This design was run with a modified .lib file in place of the original IHP SG13G2 PDK's. Gate delays, capacitances and power were changed (see the excerpt below), so these are not the results of the original IHP SG13G2. The PDK's .lef, .gds and wire RC files are unchanged.

**src/rtl/io_ctrl_pkg.sv**
```systemverilog
// rtl/io_ctrl_pkg.sv - shared constants for the I/O flag and interrupt controller
// Purpose: io_bits positions of the six register-I/O instructions, the default
//          character width, and the reset values of the handshake/interrupt flags.
// Ports:   none (package).
package io_ctrl_pkg;

  // Bit positions inside io_bits (IR[11:6])
  localparam int IO_INP = 5;
  localparam int IO_OUT = 4;
  localparam int IO_SKI = 3;
  localparam int IO_SKO = 2;
  localparam int IO_ION = 1;
  localparam int IO_IOF = 0;

  localparam int CW_DEFAULT = 8;

  // Flag values after reset: no input character held, output side idle
  localparam logic FGI_RST = 1'b0;
  localparam logic FGO_RST = 1'b1;
  localparam logic IEN_RST = 1'b0;
  localparam logic R_RST   = 1'b0;

endpackage

```
**src/rtl/io_out_fifo.sv**
```systemverilog
// rtl/io_out_fifo.sv - synchronous output character buffer
// Purpose: DEPTH-entry FIFO (DEPTH a power of two, >= 2). A push while full and a
//          pop while empty are ignored; a push and pop in the same cycle both happen.
// Ports:   clk, reset (sync, active-high); push/push_data write side;
//          pop read side; full, empty status; head = oldest entry.
module io_out_fifo #(
  parameter int W     = 8,
  parameter int DEPTH = 4
) (
  input  logic         clk,
  input  logic         reset,
  input  logic         push,
  input  logic [W-1:0] push_data,
  input  logic         pop,
  output logic         full,
  output logic         empty,
  output logic [W-1:0] head
);

  localparam int AW = $clog2(DEPTH);

  logic [W-1:0]  r_mem [DEPTH];
  logic [AW-1:0] r_wptr;
  logic [AW-1:0] r_rptr;
  logic [AW:0]   r_count;
  logic          w_push;
  logic          w_pop;

  assign full   = (r_count == (AW+1)'(DEPTH));
  assign empty  = (r_count == '0);
  assign head   = r_mem[r_rptr];
  assign w_push = push & ~full;
  assign w_pop  = pop & ~empty;

  // Storage is not reset; empty/full gate every use of it.
  always_ff @(posedge clk) begin
    if (w_push) begin
      r_mem[r_wptr] <= push_data;
    end
  end

  // Pointers wrap naturally because DEPTH is a power of two.
  always_ff @(posedge clk) begin
    if (reset) begin
      r_wptr  <= '0;
      r_rptr  <= '0;
      r_count <= '0;
    end else begin
      if (w_push) r_wptr <= r_wptr + 1'b1;
      if (w_pop)  r_rptr <= r_rptr + 1'b1;
      case ({w_push, w_pop})
        2'b10:   r_count <= r_count + 1'b1;
        2'b01:   r_count <= r_count - 1'b1;
        default: r_count <= r_count;
      endcase
    end
  end

endmodule

```
**src/rtl/io_flag_ctrl.sv**
```systemverilog
// rtl/io_flag_ctrl.sv - INPR/OUTR, FGI/FGO, IEN and R controller for the basic computer
// Purpose: executes INP/OUT/SKI/SKO/ION/IOF on io_en, runs the byte-wide device
//          handshakes, and raises R at instruction boundaries.
// Config:  IO_OUT_FIFO_EN defined -> OUT writes an io_out_fifo of FIFO_DEPTH entries
//          and fgo means "buffer not full"; undefined -> single OUTR register.
// Ports:   clk, reset (sync, active-high)
//          io_en, io_bits[5:0], ac_lo       : instruction strobe, decoded bits, AC source
//          inpr, ac_ld_inpr, skip           : INPR value, AC-load pulse, PC-skip pulse
//          fgi, fgo, ien, r                 : flag state
//          seq_t012, int_done               : sequence-counter phase, end of interrupt cycle
//          dev_in_valid/data, dev_in_ready  : input device handshake
//          dev_out_valid/data, dev_out_ready: output device handshake
module io_flag_ctrl
  import io_ctrl_pkg::*;
#(
  parameter int CW         = CW_DEFAULT,
  parameter int FIFO_DEPTH = 4
) (
  input  logic          clk,
  input  logic          reset,
  input  logic          io_en,
  input  logic [5:0]    io_bits,
  input  logic [CW-1:0] ac_lo,
  output logic [CW-1:0] inpr,
  output logic          ac_ld_inpr,
  output logic          skip,
  output logic          fgi,
  output logic          fgo,
  output logic          ien,
  output logic          r,
  input  logic          seq_t012,
  input  logic          int_done,
  input  logic          dev_in_valid,
  input  logic [CW-1:0] dev_in_data,
  output logic          dev_in_ready,
  output logic          dev_out_valid,
  output logic [CW-1:0] dev_out_data,
  input  logic          dev_out_ready
);

  logic [CW-1:0] r_inpr;
  logic          r_fgi;
  logic          r_ien;
  logic          r_r;
  logic          r_skip;
  logic          r_ac_ld;
  logic          r_ovr;     // sticky: an OUT was dropped because the output side was busy

  logic w_inp, w_out, w_ski, w_sko, w_ion, w_iof;
  logic w_fgo;
  logic w_out_valid;
  logic w_in_xfer;
  logic w_out_xfer;

  assign w_inp = io_en & io_bits[IO_INP];
  assign w_out = io_en & io_bits[IO_OUT];
  assign w_ski = io_en & io_bits[IO_SKI];
  assign w_sko = io_en & io_bits[IO_SKO];
  assign w_ion = io_en & io_bits[IO_ION];
  assign w_iof = io_en & io_bits[IO_IOF];

  assign w_in_xfer  = dev_in_valid & ~r_fgi;
  assign w_out_xfer = w_out_valid & dev_out_ready;

`ifdef IO_OUT_FIFO_EN
  logic w_full;
  logic w_empty;

  io_out_fifo #(
    .W     (CW),
    .DEPTH (FIFO_DEPTH)
  ) u_out_fifo (
    .clk       (clk),
    .reset     (reset),
    .push      (w_out),
    .push_data (ac_lo),
    .pop       (w_out_xfer),
    .full      (w_full),
    .empty     (w_empty),
    .head      (dev_out_data)
  );

  assign w_fgo       = ~w_full;
  assign w_out_valid = ~w_empty;
`else
  logic [CW-1:0] r_outr;
  logic          r_fgo;

  // A device transfer needs fgo=0 and an accepted OUT needs fgo=1, so the
  // two branches are never both live.
  always_ff @(posedge clk) begin
    if (reset) begin
      r_outr <= '0;
      r_fgo  <= FGO_RST;
    end else if (w_out && r_fgo) begin
      r_outr <= ac_lo;
      r_fgo  <= 1'b0;
    end else if (w_out_xfer) begin
      r_fgo  <= 1'b1;
    end
  end

  assign w_fgo        = r_fgo;
  assign w_out_valid  = ~r_fgo;
  assign dev_out_data = r_outr;
`endif

  always_ff @(posedge clk) begin
    if (reset) begin
      r_inpr  <= '0;
      r_fgi   <= FGI_RST;
      r_ien   <= IEN_RST;
      r_r     <= R_RST;
      r_skip  <= 1'b0;
      r_ac_ld <= 1'b0;
      r_ovr   <= 1'b0;
    end else begin
      r_ac_ld <= w_inp;
      r_skip  <= (w_ski & r_fgi) | (w_sko & w_fgo);

      // An arriving character wins over INP; INP only ever sees fgi=1 in
      // normal use, when no transfer can be in flight.
      if (w_in_xfer) begin
        r_inpr <= dev_in_data;
        r_fgi  <= 1'b1;
      end else if (w_inp) begin
        r_fgi  <= 1'b0;
      end

      if (w_out && !w_fgo) r_ovr <= 1'b1;

      if (int_done || w_iof) r_ien <= 1'b0;
      else if (w_ion)        r_ien <= 1'b1;

      // Uses the flags as they stand before this edge.
      if (int_done)                                  r_r <= 1'b0;
      else if (r_ien && !seq_t012 && (r_fgi || w_fgo)) r_r <= 1'b1;
    end
  end

  assign inpr          = r_inpr;
  assign ac_ld_inpr    = r_ac_ld;
  assign skip          = r_skip;
  assign fgi           = r_fgi;
  assign fgo           = w_fgo;
  assign ien           = r_ien;
  assign r             = r_r;
  assign dev_in_ready  = ~r_fgi;
  assign dev_out_valid = w_out_valid;

endmodule

```
**config.mk**
```make
export PLATFORM = ihp-sg13g2
export DESIGN_NAME = io_flag_ctrl
export DESIGN_NICKNAME = d
export VERILOG_FILES = /design/src/rtl/io_ctrl_pkg.sv /design/src/rtl/io_out_fifo.sv /design/src/rtl/io_flag_ctrl.sv
export SDC_FILE = /design/constraint.sdc
export NUM_CORES = 1
export LEC_CHECK = 0
export ABC_AREA = 0
export BUFFER_PORTS_ARGS = -buffer_cell sg13g2_buf_2
export CAP_MARGIN = 25
export CORE_MARGIN = 20
export CORE_UTILIZATION = 40
export CTS_CLUSTER_DIAMETER = 150
export CTS_CLUSTER_SIZE = 8
export DETAILED_ROUTE_END_ITERATION = 16
export LIB_FILES = /design/modified/sg13g2_stdcell_typ_1p20V_25C.lib
export MAX_ROUTING_LAYER = Metal4
export PLACE_DENSITY = 0.75
export SYNTH_ARGS = -nofsm -noshare
export SYNTH_HDL_FRONTEND = slang
export SYNTH_SLANG_ARGS = --single-unit
```
**constraint.sdc**
```tcl
create_clock -name clk -period 1.4 [get_ports clk]
set_clock_uncertainty 0.2 [all_clocks]
set_input_delay 0.28 -clock clk [delete_from_list [all_inputs] [get_ports clk]]
set_output_delay 0.28 -clock clk [all_outputs]
set_load 0.005 [all_outputs]
```
**ihp-sg13g2_excerpts/config.mk**
```make
# Some lines of ihp-sg13g2/config.mk
# A value set with ?= is a default, which the design's own settings replace.
export DONT_USE_CELLS += \
sg13g2_lgcp_1 \
sg13g2_sighold \
sg13g2_slgcp_1 \
sg13g2_dfrbp_2
export CORE_MARGIN ?= 17.5
export PLACE_DENSITY ?= 0.65
export MIN_ROUTING_LAYER    ?= Metal2
export MAX_ROUTING_LAYER    ?= Metal5
```
**ihp-sg13g2_excerpts/tech.lef**
```lef
# Some lines of ihp-sg13g2/lef/sg13g2_tech.lef
LAYER Metal1
  TYPE ROUTING ;
  DIRECTION HORIZONTAL ;
  PITCH 0.42 ;
  WIDTH 0.16 ;
END Metal1
LAYER Metal2
  TYPE ROUTING ;
  DIRECTION VERTICAL ;
  PITCH 0.48 ;
  WIDTH 0.20 ;
END Metal2
LAYER Metal3
  TYPE ROUTING ;
  DIRECTION HORIZONTAL ;
  PITCH 0.42 ;
  WIDTH 0.20 ;
END Metal3
LAYER Metal4
  TYPE ROUTING ;
  DIRECTION VERTICAL ;
  PITCH 0.48 ;
  WIDTH 0.20 ;
END Metal4
LAYER Metal5
  TYPE ROUTING ;
  DIRECTION HORIZONTAL ;
  PITCH 0.42 ;
  WIDTH 0.20 ;
END Metal5
# Some lines of ihp-sg13g2/lef/sg13g2_stdcell.lef
SITE CoreSite
  CLASS CORE ;
  SIZE 0.48 BY 3.78 ;
END CoreSite
```
**ihp-sg13g2_excerpts/setRC.tcl**
```tcl
# Some lines of ihp-sg13g2/setRC.tcl
# Resistance in kohm and capacitance in pF, per um of wire. Final timing uses extracted values instead.
set_layer_rc -layer Metal2 -resistance 2.53519E-03 -capacitance 1.69121E-04
set_layer_rc -layer Metal3 -resistance 1.54329E-03 -capacitance 1.82832E-04
set_layer_rc -layer Metal4 -resistance 6.31424E-04 -capacitance 1.66454E-04
set_layer_rc -layer Metal5 -resistance 6.84051E-04 -capacitance 8.57431E-05
set_wire_rc -signal -resistance 2.07259E-03 -capacitance 1.73072E-04
set_wire_rc -clock -resistance 2.48603E-03 -capacitance 1.44812E-04
```
**ihp-sg13g2_excerpts/modified/cells.lib**
```liberty
/* Modified .lib (not the original IHP SG13G2 values) */
/* Excerpt of the modified library that the flow read. It holds, for a selection of cell families,
   the type with the most instances after synthesis of the first run. It also covers part of the
   worst setup path after synthesis of the first run. Delay tables are given for some arcs of that
   path, cut to the rows and columns near its slews and loads. The other tables are samples, cut to
   their first index points. Other cells, attributes and tables are omitted. */
/* /design/modified/sg13g2_stdcell_typ_1p20V_25C.lib (modified) */
library (sg13g2_stdcell_typ_1p20V_25C) {
  delay_model : table_lookup;
  capacitive_load_unit (1,pf);
  leakage_power_unit : "1pW";
  time_unit : "1ns";
  voltage_unit : "1V";
  nom_voltage : 1.2;
  power_lut_template (POWER_7x7ds1) {
    variable_1 : input_transition_time;
    variable_2 : total_output_net_capacitance;
  }
  lu_table_template (TIMING_DELAY_7x7ds1) {
    variable_1 : input_net_transition;
    variable_2 : total_output_net_capacitance;
  }
  power_lut_template (passive_POWER_7x1ds1) {
    variable_1 : input_transition_time;
  }
  cell (sg13g2_a21oi_1) {
    area : 9.072;
    cell_leakage_power : 136.228;
    pin (Y) {
      direction : "output";
      function : "!((A1*A2)+B1)";
      internal_power () {
        related_pin : "B1";
        rise_power (POWER_7x7ds1) {
          index_1 ("0.0186, 0.0966");
          index_2 ("0.001, 0.0234");
          values ( \
            "0.00143311, 0.00171904", \
            "0.00139512, 0.00156001" \
          );
        }
      }
    }
    pin (A1) {
      direction : "input";
      capacitance : 0.00295364;
    }
    pin (A2) {
      direction : "input";
      capacitance : 0.0029885;
    }
    pin (B1) {
      direction : "input";
      capacitance : 0.00282072;
    }
  }
  cell (sg13g2_a21oi_2) {
    area : 14.5152;
    pin (Y) {
      direction : "output";
      function : "!((A1*A2)+B1)";
      timing () {
        related_pin : "A1";
        timing_sense : negative_unate;
        timing_type : combinational;
        cell_rise (TIMING_DELAY_7x7ds1) {
          index_1 ("0.0186, 0.0966");
          index_2 ("0.001, 0.0468");
          values ( \
            "0.0465312, 0.194587", \
            "0.0733547, 0.229873" \
          );
        }
      }
    }
    pin (A1) {
      direction : "input";
      capacitance : 0.00569678;
    }
    pin (A2) {
      direction : "input";
      capacitance : 0.00595867;
    }
    pin (B1) {
      direction : "input";
      capacitance : 0.00552731;
    }
  }
  cell (sg13g2_and3_1) {
    area : 12.7008;
    cell_leakage_power : 247.859;
    pin (X) {
      direction : "output";
      function : "(A*B*C)";
      timing () {
        related_pin : "C";
        timing_sense : positive_unate;
        timing_type : combinational;
        cell_rise (TIMING_DELAY_7x7ds1) {
          index_1 ("0.0186, 0.0966");
          index_2 ("0.001, 0.0234");
          values ( \
            "0.0638389, 0.110561", \
            "0.08184, 0.128967" \
          );
        }
      }
    }
    pin (A) {
      direction : "input";
      capacitance : 0.00289072;
    }
    pin (B) {
      direction : "input";
      capacitance : 0.00286643;
    }
    pin (C) {
      direction : "input";
      capacitance : 0.00287563;
    }
  }
  cell (sg13g2_buf_4) {
    area : 14.5152;
    cell_leakage_power : 479.043;
    pin (X) {
      direction : "output";
      function : "A";
    }
    pin (A) {
      direction : "input";
      capacitance : 0.00429449;
    }
  }
  cell (sg13g2_buf_8) {
    area : 23.5872;
    pin (X) {
      direction : "output";
      function : "A";
      timing () {
        related_pin : "A";
        timing_sense : positive_unate;
        timing_type : combinational;
        cell_rise (TIMING_DELAY_7x7ds1) {
          index_1 ("0.0186, 0.0966");
          index_2 ("0.001, 0.1872, 0.312");
          values ( \
            "0.0592226, 0.136434, 0.182933", \
            "0.0992992, 0.177757, 0.224098" \
          );
        }
      }
    }
    pin (A) {
      direction : "input";
      capacitance : 0.0099363;
    }
  }
  cell (sg13g2_dfrbpq_1) {
    area : 48.9888;
    cell_leakage_power : 903.613;
    pin (Q) {
      direction : "output";
      function : "IQ";
      timing () {
        related_pin : "CLK";
        timing_sense : non_unate;
        timing_type : rising_edge;
        cell_rise (TIMING_DELAY_7x7ds1) {
          index_1 ("0.0186, 0.0966, 0.174");
          index_2 ("0.001, 0.0234");
          values ( \
            "0.140681, 0.1994", \
            "0.174495, 0.233732", \
            "0.197597, 0.256725" \
          );
        }
      }
    }
    pin (CLK) {
      direction : "input";
      capacitance : 0.00409913;
      internal_power () {
        rise_power (passive_POWER_7x1ds1) {
          index_1 ("0.0186, 0.0966");
          values ( \
            "0.00927931, 0.00895482" \
          );
        }
      }
    }
    pin (D) {
      direction : "input";
      capacitance : 0.00210104;
    }
    pin (RESET_B) {
      direction : "input";
      capacitance : 0.00752826;
    }
    ff (IQ,IQN) {
      clear : "RESET_B'";
      clocked_on : "CLK";
      next_state : "D";
    }
  }
  cell (sg13g2_inv_1) {
    area : 5.4432;
    cell_leakage_power : 71.1936;
    pin (Y) {
      direction : "output";
      function : "!(A)";
      timing () {
        related_pin : "A";
        timing_sense : negative_unate;
        timing_type : combinational;
        cell_rise (TIMING_DELAY_7x7ds1) {
          index_1 ("0.0186, 0.0966");
          index_2 ("0.001, 0.0234");
          values ( \
            "0.024472, 0.101027", \
            "0.0474017, 0.151581" \
          );
        }
      }
    }
    pin (A) {
      direction : "input";
      capacitance : 0.00401443;
    }
  }
  cell (sg13g2_nand2_1) {
    area : 7.2576;
    cell_leakage_power : 142.18;
    pin (Y) {
      direction : "output";
      function : "!(A*B)";
      timing () {
        related_pin : "B";
        timing_sense : negative_unate;
        timing_type : combinational;
        cell_fall (TIMING_DELAY_7x7ds1) {
          index_1 ("0.0186, 0.0966");
          index_2 ("0.001, 0.0234, 0.039");
          values ( \
            "0.0220884, 0.0807503, 0.120871", \
            "0.0376075, 0.103988, 0.144603" \
          );
        }
      }
      internal_power () {
        related_pin : "B";
        rise_power (POWER_7x7ds1) {
          index_1 ("0.0186, 0.0966");
          index_2 ("0.001, 0.0234, 0.039");
          values ( \
            "0.0022826, 0.00245524, 0.00242636", \
            "0.00210409, 0.00229595, 0.00230203" \
          );
        }
      }
    }
    pin (A) {
      direction : "input";
      capacitance : 0.00297251;
    }
    pin (B) {
      direction : "input";
      capacitance : 0.00306746;
    }
  }
  cell (sg13g2_nor3_1) {
    area : 9.072;
    cell_leakage_power : 107.445;
    pin (Y) {
      direction : "output";
      function : "!(A+B+C)";
      timing () {
        related_pin : "A";
        timing_sense : negative_unate;
        timing_type : combinational;
        cell_rise (TIMING_DELAY_7x7ds1) {
          index_1 ("0.0186, 0.0966, 0.174");
          index_2 ("0.001, 0.0234");
          values ( \
            "0.0514336, 0.184653", \
            "0.0685678, 0.202999", \
            "0.0789736, 0.217538" \
          );
        }
      }
    }
    pin (A) {
      direction : "input";
      capacitance : 0.00406482;
    }
    pin (B) {
      direction : "input";
      capacitance : 0.00408005;
    }
    pin (C) {
      direction : "input";
      capacitance : 0.00391333;
    }
  }
  cell (sg13g2_o21ai_1) {
    area : 9.072;
    cell_leakage_power : 235.55;
    pin (Y) {
      direction : "output";
      function : "!((A1+A2)*B1)";
      timing () {
        related_pin : "A1";
        timing_sense : negative_unate;
        timing_type : combinational;
        cell_rise (TIMING_DELAY_7x7ds1) {
          index_1 ("0.0186, 0.0966, 0.174");
          index_2 ("0.001, 0.0234, 0.039");
          values ( \
            "0.0608258, 0.203501, 0.301195", \
            "0.086767, 0.232989, 0.330942", \
            "0.103634, 0.258226, 0.356537" \
          );
        }
      }
    }
    pin (A1) {
      direction : "input";
      capacitance : 0.00438302;
    }
    pin (A2) {
      direction : "input";
      capacitance : 0.00434278;
    }
    pin (B1) {
      direction : "input";
      capacitance : 0.00417252;
    }
  }
  cell (sg13g2_or2_1) {
    area : 9.072;
    cell_leakage_power : 129.831;
    pin (X) {
      direction : "output";
      function : "(A+B)";
      timing () {
        related_pin : "A";
        timing_sense : positive_unate;
        timing_type : combinational;
        cell_rise (TIMING_DELAY_7x7ds1) {
          index_1 ("0.0186, 0.0966");
          index_2 ("0.001, 0.0234, 0.039");
          values ( \
            "0.038893, 0.0844153, 0.114384", \
            "0.064536, 0.110419, 0.140425" \
          );
        }
      }
    }
    pin (A) {
      direction : "input";
      capacitance : 0.00306125;
    }
    pin (B) {
      direction : "input";
      capacitance : 0.00284843;
    }
  }
  cell (sg13g2_tiehi) {
    area : 7.2576;
    cell_leakage_power : 131.81;
    pin (L_HI) {
      direction : "output";
      function : "1";
    }
  }
}
```
(results with the modified .lib)
The excerpt's cells in the synthesized netlist of the first run:

Cells by type
* nand2_1: count 33, area of all instances 239.5 um^2
* dfrbpq_1: count 22, area of all instances 1077.8 um^2
* a21oi_1: count 11, area of all instances 99.8 um^2
* a21oi_2: count 8, area of all instances 116.1 um^2
* inv_1: count 3, area of all instances 16.3 um^2
* buf_4: count 2, area of all instances 29.0 um^2
* nor3_1: count 2, area of all instances 18.1 um^2
* buf_8: count 1, area of all instances 23.6 um^2
* and3_1: count 1, area of all instances 12.7 um^2
* o21ai_1: count 1, area of all instances 9.1 um^2
* or2_1: count 1, area of all instances 9.1 um^2
* tiehi: count 1, area of all instances 7.3 um^2
* types not in the excerpt (9): count 11, area of all instances 103.4 um^2
* total: count 97, area of all instances 1761.7 um^2

Cell delays on the worst setup path before layout of the first run:

Ideal clock, no wire load.

* path type: in2reg
* arrival at the input port: 0.2800 ns

Arcs
* and3_1: timing arc C->X, edges rise->rise, input slew 0.0000 ns, output load 0.0101 pF, cell delay 0.0785 ns, output arrival 0.3585 ns
* buf_8: timing arc A->X, edges rise->rise, input slew 0.0374 ns, output load 0.0255 pF, cell delay 0.0791 ns, output arrival 0.4376 ns
* nand2_1: timing arc B->Y, edges rise->fall, input slew 0.0286 ns, output load 0.0058 pF, cell delay 0.0367 ns, output arrival 0.4743 ns
* a21oi_2: timing arc A1->Y, edges fall->rise, input slew 0.0285 ns, output load 0.0021 pF, cell delay 0.0535 ns, output arrival 0.5278 ns

* arrival: 0.5278 ns
* required time: 1.0867 ns
* setup slack: 0.5589 ns

(results with the modified .lib)
==> results of run 1 <==
[cells in the mapped netlist]
| cell type | instances | area (um^2) |
|---|---|---|
| nor4_1 | 1 | 10.9 |
| inv_1 | 3 | 16.3 |
| o21ai_1 | 1 | 9.07 |
| nor2_1 | 2 | 14.5 |
| dfrbpq_1 | 22 | 1080 |
| nand2b_1 | 2 | 18.1 |
| a22oi_1 | 1 | 10.8 |
| and2_1 | 1 | 9.07 |
| nor2b_2 | 1 | 12.7 |
| a21oi_1 | 11 | 99.8 |
| nand3_1 | 1 | 9.07 |
| nor2b_1 | 1 | 9.07 |
| buf_4 | 2 | 29.0 |
| or2_1 | 1 | 9.07 |
| buf_8 | 1 | 23.6 |
| and3_1 | 1 | 12.7 |
| nand2_1 | 33 | 240 |
| nor3_1 | 2 | 18.1 |
| tiehi | 1 | 7.26 |
| buf_2 | 1 | 9.07 |
| a21oi_2 | 8 | 116 |
[area by class of cell]
| cell class | instances | area [um^2] | area share [%] |
|---|---|---|---|
| flip-flops and latches | 22 | 1080 | 41.0 |
| multi-input cells | 67 | 599 | 22.8 |
| tie cells | 22 | 160 | 6.07 |
| inverters | 3 | 16.3 | 0.621 |
| clock buffers | 7 | 74.4 | 2.83 |
| repair buffers | 69 | 704 | 26.8 |
[critical path, cell delays in order, from the launching register on]
cell      delay [ns]
dfrbpq_1        0.26
inv_1           0.07
buf_2           0.09
[per-stage QoR]
step,hold WS (ns),cells,cell area [um^2]
6_report,0.0117,190,2630
5_1_grt,0.00364,190,2630
3_3_place_gp,0.0562,171,2360
2_1_floorplan,0.0504,118,1910
3_5_place_dp,0.0625,171,2360
4_1_cts,0.00154,180,2470
[path summary, 6_finish.rpt]
kind                                  endpoint                  from  cells past startpoint
setup / recovery                 dev_out_valid      fgo$_SDFFE_PP1P_                      2
hold reg to reg           inpr[3]$_SDFFE_PP0P_  inpr[3]$_SDFFE_PP0P_                      2
setup reg to reg  dev_out_data[4]$_SDFFE_PP0P_      fgo$_SDFFE_PP1P_                      4
hold / removal            inpr[2]$_SDFFE_PP0P_        dev_in_data[2]                      3
[layer usage]
layer	vias to the layer above	part of all wire, %
Metal5	-	0
Metal4	0	0.048
Metal3	2	43
Metal2	382	57
Metal1	496	-
[logic make-up (layout without fill, tap and decap cells)]
kind of cell	count (synthesis)	count (layout)	share of synthesized area, %
compound gates	21	21	13.4
buf+inv	7	79	4.43
flops	22	22	61.2
other cells	1	22	0.412
simple gates	46	46	20.6
[power breakdown]
part	switching, mW	internal (mW)
Combinational	0.0662	0.0589
Clock	0.165	0.0922
Sequential	0.0129	0.733
[cells in the final DEF, fill, tap and decap left out, drive strengths merged]
cell / count
buf: 64
nand2: 33
dfrbpq: 22
tiehi: 22
a21oi: 19
dlygate4sd3: 12
inv: 3
nand2b: 2
nor2: 2
nor3: 2
nor2b: 2
and3: 1
nand3: 1
o21ai: 1
and2: 1
nor4: 1
or2: 1
a22oi: 1
[state kept, by name, summed over array words and instances, names as in the netlist]
signal and cells:
dev_out_data 8, ac_ld_inpr 1, inpr 8, skip 1
r 1, fgi 1, fgo 1, ien 1
==> results.toml, run 1 <==
[detailed_routing]
wl_metal2_mm = 2.38
routed-wl-metal3_mm = 1.77
antenna_left = 0
drt_first_iter_violations = 26
post_drt_wl_per_cell_um = 21.9
wirelength_mm = 4.16
metal4_length_um = 2
dr.pass1.iters = 2
via_per_inst = 4.63
vias = 880
drc = 0

[cts]
cts_tree = "built"
postCtsSetupRepairBufs = 0
cts-root-buf = "buf_2"
clock_latency_ns = 0.22
cts.reportedPaths.clkPinSlew_ns = 0.09
cts_hold_buffers = 2
cts_max_level = 2
cts_buffers = 5
cts_buffer_depth = 2
cts_sinks = 22
cts_resized = 0

[floorplan]
fp.dieArea_um2 = 11300
initial_core_util_pct = 44.3
die_x_um = 106
tapCellCount = 0
chipHeight_um = 106
num_rows = 16
core_area_um2 = 3980
io_pins = 53

[timing]
rsz0062_at_grt = "false"
drv_fanout = 0
slew_headroom_pct = 89.2
finalSetupViolations = 0
fmax_mhz = 893
fin_setup_tns_ns = 0
tightestPinTransition_ns = 0.271
finalCriticalPeriod_ns = 1.12
fin_crit_sh_pct = 80.0
finalHoldViolCount = 0
setup_slack_ns = 0.280
final_max_slew_viol_count = 0

[yosys]
netlist_instances = 97
yosysWarnings = 1
seq_area_frac_synth_pct = 61.2
ys_ff_latch = 22
netlist_area_um2 = 1760
avgSynthCellArea_um2 = 18.2
yosysUniqueCellTypes = 21

[critical_path]
cp.required_ns = 0.92
arrival_ns = 0.64
startpoint_type = "register"
crit_type = "register to primary output"
reg2reg_slack_ns = 0.47
path_max_fanout = 7
end_kind = "primary output"

[layout]
fill_cells = 193
drive_gt1_share_pct = 35.8
n_antenna_cell = 0
finish.utilization_pct = 66.1
nets = 219
syn_to_final_growth_pct = 49.3

[grt]
grt_pass1_wl_mm = 6.21
grt_use_metal4_pct = 0
grt_usage_pct = 7.26
metal3_usage_pct = 8.10
grt_pass1_vias = 963
grt_max_degree = 9
grt.busiest_layer = "Metal2"
grtUsagemetal2_pct = 13.4
overflow = 0
antenna_found_initial = 0

[power_and_ir_drop]
max-vdd-ir-drop_mv = 2.65
cellPowerDensity_nw_per_um2 = 429
p_total_mw = 1.13
power_leakage_nw = 206

[job]
cap_viol_max_count = 0

[hold_path]
holdCritPathClass = "input pin to register"

[status]
status = "finished clean"

[placed_design]
dp_slack_ns = 0.344
gp_congestion = 0.658
portBuffers = 52
hpwl_mm = 3.25
Note: power is estimated with default switching activity, not from simulation.
==> run 2: changes to the inputs <==
Settings changed: ABC_AREA 0 to 1, PLACE_DENSITY 0.75 to 0.73.
Clock period 1.4 ns to 1.13 ns, I/O delays scaled along.
(results with the modified .lib)
==> run 2 against run 1 <==
Sequential power rose by 26%. Worst setup slack got worse by 0.26 ns. Final cell count rose by 20%. First-iteration DRC count up 23%. Flip-flop and latch count unchanged. Critical path depth up 4. Count of clock-buffer cells in the layout unchanged. Design area grew 16%. Sequential share of layout area down 5.6 points. Clock power rose by 28%. Critical endpoint is now dev_out_data[3]$_SDFFE_PP0P_.
==> results.toml, run 2 <==
[yosys]
seq_area_frac_synth_pct = 55.8
synth_area_leaders = "dfrbpq_1, nor2_1, nand2_1, nand2b_1, buf_8"
avgSynthCellArea_um2 = 16.2
netlist_area_um2 = 1930
yosysUniqueCellTypes = 19
ys_ff_latch = 22
yosysTopAreaCellShare_pct = 55.8
yosysWarnings = 1
netlist_instances = 119
yosys_most_used_dff = "dfrbpq_1"
yosys.cell_count.top_type = "nor2_1"
synth_top_area_cell = "dfrbpq_1"
synth_commonest_cells = "nor2_1, nand2_1, dfrbpq_1, nand2b_1, nor2_2"

[layout]
fill_cells = 226
seqCellArea_um2 = 1080
drive_gt1_share_pct = 32.0
multiInputGateArea_um2 = 711
final_cell_mix = "buf_2, nor2_1, dlygate4sd3_1"
design_area_um2 = 3050
syn_to_final_growth_pct = 57.8
stdcell_count = 228
finish.utilization_pct = 68.7
final_common_cell = "buf_2"
nets = 257
n_antenna_cell = 0

[cts]
cts_buffers = 5
cts-root-buf = "buf_2"
clock_latency_ns = 0.23
cts_sinks = 22
cts_tree = "built"
cts.reportedPaths.clkPinSlew_ns = 0.09
cts_buffer_depth = 2
postCtsSetupRepairBufs = 0
cts_max_level = 2

[timing]
fin_crit_sh_pct = 98.2
finalCriticalPeriod_ns = 1.11
finalSetupViolations = 0
fmax_mhz = 902
hold_slack_ns = 0.0140
setup_slack_ns = 0.0208
drv_fanout = 0
fin_setup_tns_ns = 0
tightestPinTransition_ns = 0.131
finalHoldViolCount = 0
slew_headroom_pct = 94.8
final_max_slew_viol_count = 0

[detailed_routing]
wirelength_mm = 4.61
vias = 1014
post_drt_wl_per_cell_um = 20.2
via_per_inst = 4.45
wl_metal2_mm = 2.62
drc = 0
metal4_length_um = 1
routed-wl-metal3_mm = 1.99
antenna_left = 0
drt_first_iter_violations = 32
dr.pass1.iters = 4

[placed_design]
gp_congestion = 0.693
hpwl_mm = 3.33
dpl_cell_area_um2 = 2510
portBuffers = 52
dp_cells = 194
dp_slack_ns = 0.151

[hold_path]
holdCritPathClass = "input pin to register"
hold_path_startpoint = "io_bits[4]"
min_path_cells = 5
hold-path-endpoint = "dev_out_data[1]$_SDFFE_PP0P_"

[critical_path]
critical_path.max_stage_delay_ns = 0.39
path_max_fanout = 7
path_delay_family = "buffers and inverters"
reg2reg_from = "fgi$_SDFFE_PP0P_"
end_kind = "register"
startpoint_type = "input pin"
crit_type = "input pin to register"
reg2reg_to = "inpr[6]$_SDFFE_PP0P_"
cp.buffers_inverters = 4
startpoint = "reset"
cpMaxStageDelayCell = "dlygate4sd3_1"
path_depth = 6
reg2reg_slack_ns = 0.21
rr_worst_depth = 6
arrival_ns = 1.05
cp_cell_sequence = "dlygate4sd3_1 -> buf_2 -> inv_2 -> buf_4 -> nand2_1 -> nor2_1"
cp.required_ns = 1.07

[grt]
grt_pass1_vias = 1088
grt_pass1_wl_mm = 7.11
grt_usage_pct = 7.64
grt_max_degree = 9
overflow = 0
antenna_found_initial = 0

[status]
status = "finished clean"

[floorplan]
core_area_um2 = 4440
initial_core_util_pct = 43.5
chipHeight_um = 110
num_rows = 17
die_x_um = 110
tapCellCount = 0
io_pins = 53
fp.dieArea_um2 = 12000

[power_and_ir_drop]
p_total_mw = 1.51
cellPowerDensity_nw_per_um2 = 494
power_leakage_nw = 215
max-vdd-ir-drop_mv = 2.74

[job]
cap_viol_max_count = 0
## run 2: routing by layer
metal	GRT usage, %	part of all wire (%)
Metal5	-	0
Metal4	0	0.022
Metal3	8.75	43
Metal2	13.8	57
## run 2: worst max-delay path by stage
stage	endpoint
after global placement	dev_out_data[3]$_SDFFE_PP0P_
after floorplan	dev_out_data[6]$_SDFFE_PP0P_
after detailed placement	dev_out_data[4]$_SDFFE_PP0P_
after CTS	inpr[7]$_SDFFE_PP0P_
after global routing	inpr[6]$_SDFFE_PP0P_
final	dev_out_data[3]$_SDFFE_PP0P_
## run 2: layout make-up
| class | count | area share (%) |
|---|---|---|
| multi-input cells | 88 | 23.3 |
| tie cells | 22 | 5.23 |
| clock buffers | 7 | 2.44 |
| inverters | 4 | 0.952 |
| repair buffers | 85 | 32.7 |
| flip-flops and latches | 22 | 35.4 |
## run 2: cell families (layout without fill, tap and decap cells)
family	Yosys count	after routing	share of synthesized area [%]
AO/OA/AOI/OAI	1	1	0.469
buffers and inverters	8	96	7.04
flip-flops	22	22	55.8
other	1	22	0.376
AND/OR/NAND/NOR	87	87	36.3
## run 2: timing repair
action	in CTS	in global routing
hold buffers	27	0
setup endpoints to repair	0	9
gates resized for setup	0	5
hold endpoints to repair	22	0
## run 2: tightest hold or removal path: stages
cell	delay, ns
buf_2	0.06
nand3_1	0.06
nand2b_1	0.04
nand2_1	0.02
nor2_1	0.02
## run 2: report_power, final
part / internal, mW / total, mW / switching [mW]
sequential: 0.920 / 0.939 / 0.0196
clock: 0.114 / 0.330 / 0.215
combinational: 0.129 / 0.238 / 0.109
total: 1.16 / 1.51 / 0.344
==> run 3: changes to the inputs <==
Settings changed: CELL_PAD_IN_SITES_DETAIL_PLACEMENT from default to 0, CELL_PAD_IN_SITES_GLOBAL_PLACEMENT from default to 1, CORE_UTILIZATION 40 to 36, PLACE_DENSITY 0.73 to 0.84.
(results with the modified .lib)
==> run 3 against run 2 <==
Largest power group unchanged. Worst hold slack got worse by 0.0017 ns. Register-to-register slack improved by 0.02 ns. Fmax increased by 8.2%.
==> results.toml, run 3 (synthesis gave the netlist of run 2 again) <==
[status]
status = "finished clean"

[timing]
finalCriticalPeriod_ns = 1.03
tightestPinTransition_ns = 0.181
fin_setup_tns_ns = 0
slew_headroom_pct = 92.8
fin_crit_sh_pct = 90.7
finalHoldViolCount = 0
final_max_slew_viol_count = 0
drv_fanout = 0
fmax_mhz = 975
rsz0062_at_grt = "false"
finalSetupViolations = 0

[grt]
grt.busiest_layer = "Metal2"
overflow = 0
grt_use_metal4_pct = 0
grt_max_degree = 9
grt_pass1_wl_mm = 6.88
antenna_found_initial = 0
metal3_usage_pct = 7.33
grtUsagemetal2_pct = 13.4
grt_pass1_vias = 1053
grt_usage_pct = 6.94

[cts]
cts-root-buf = "buf_4"
cts_resized = 0
cts_max_level = 2
cts_buffers = 5
cts.reportedPaths.clkPinSlew_ns = 0.05
clock_latency_ns = 0.21
cts_buffer_depth = 2
postCtsSetupRepairBufs = 0
cts_sinks = 22
cts_tree = "built"

[detailed_routing]
antenna_left = 0
wirelength_mm = 4.41
drt_first_iter_violations = 13
drc = 0
post_drt_wl_per_cell_um = 19.4
vias = 1000
via_per_inst = 4.41
dr.pass1.iters = 4

[power_and_ir_drop]
power_leakage_nw = 287
cellPowerDensity_nw_per_um2 = 515
p_total_mw = 1.56
max-vdd-ir-drop_mv = 2.70

[floorplan]
io_pins = 53
chipHeight_um = 113
core_area_um2 = 4960
initial_core_util_pct = 38.9
die_x_um = 113
fp.dieArea_um2 = 12800
num_rows = 18
tapCellCount = 0

[layout]
n_antenna_cell = 0
stdcell_count = 227
drive_gt1_share_pct = 31.3
final_common_cell = "buf_2"
syn_to_final_growth_pct = 57.2
nets = 256
fill_cells = 279
final_cell_mix = "buf_2, nor2_1, dlygate4sd3_1"

[placed_design]
hpwl_mm = 3.29
portBuffers = 52
dp_cells = 194
gp_congestion = 0.653

[critical_path]
path_max_fanout = 5
cp_cell_sequence = "inv_4 -> buf_2"
arrival_ns = 0.60
path_delay_family = "flip-flops"
cp.required_ns = 0.70
critical_path.max_stage_delay_ns = 0.25
crit_type = "register to primary output"
reg2reg_slack_ns = 0.23
end_kind = "primary output"
cpMaxStageDelayCell = "dfrbpq_1"
cp.buffers_inverters = 2
startpoint_type = "register"
startpoint = "fgi$_SDFFE_PP0P_"
reg2reg_from = "fgo$_SDFFE_PP1P_"

[hold_path]
hold_path_startpoint = "io_en"
holdCritPathClass = "input pin to register"

[job]
cap_viol_max_count = 0
==> run 3: path summary, 6_finish.rpt <==
check                                               endpoint  cells past startpoint
worst max-delay path                            dev_in_ready                      2
worst min-delay path                        ien$_SDFFE_PP0P_                      4
worst max register to register  dev_out_data[1]$_SDFFE_PP0P_                      5
worst min register to register          inpr[4]$_SDFFE_PP0P_                      3
==> run 3: through the flow <==
| step | instance area [um^2] | hold slack (ns) | util (%) | setup WS, ns |
|---|---|---|---|---|
| floorplan | 2080 | 0.0602 | - | 0.276 |
| global placement | 2510 | 0.0622 | 50.6 | 0.157 |
| detailed placement | 2510 | 0.0638 | 50.6 | 0.136 |
| CTS | 3040 | 0.00530 | 61.2 | 0.0967 |
| global route | 3040 | 0.00928 | 61.2 | 0.0602 |
| finish | 3040 | 0.0122 | 61.2 | 0.105 |
==> run 3: area by class of cell <==
class	count	area (um^2)	share of cell area (%)
multi-input combinational	88	711	23.4
timing repair buffer	84	958	31.5
tie	22	160	5.26
sequential	22	1080	35.5
inverter	4	29.0	0.956
clock buffer	7	102	3.35
==> run 3: layer usage <==
layer	routed length, um	up-vias	part of all wire (%)
Metal2	2570	429	58
Metal4	8	0	0.18
Metal3	1830	4	42
Metal5	0	-	0
Metal1	-	567	-
==> run 3: worst register-to-register path, delay by kind of cell, from the launching register on <==
kind,cells,stage delay [ns]
AND/OR/NAND/NOR,4,0.24
flip-flops,1,0.22
buffers and inverters,1,0.15
==> run 3: what timing repair did <==
action	in CTS	in global routing
hold buffers	26	0
hold endpoints to repair	21	0
endpoints found under the setup margin	0	0
==> run 3: where the power goes <==
group	switching [mW]	total (mW)	internal, mW
sequential	0.0179	0.945	0.927
clock	0.216	0.387	0.170
combinational	0.107	0.232	0.125
total	0.341	1.56	1.22
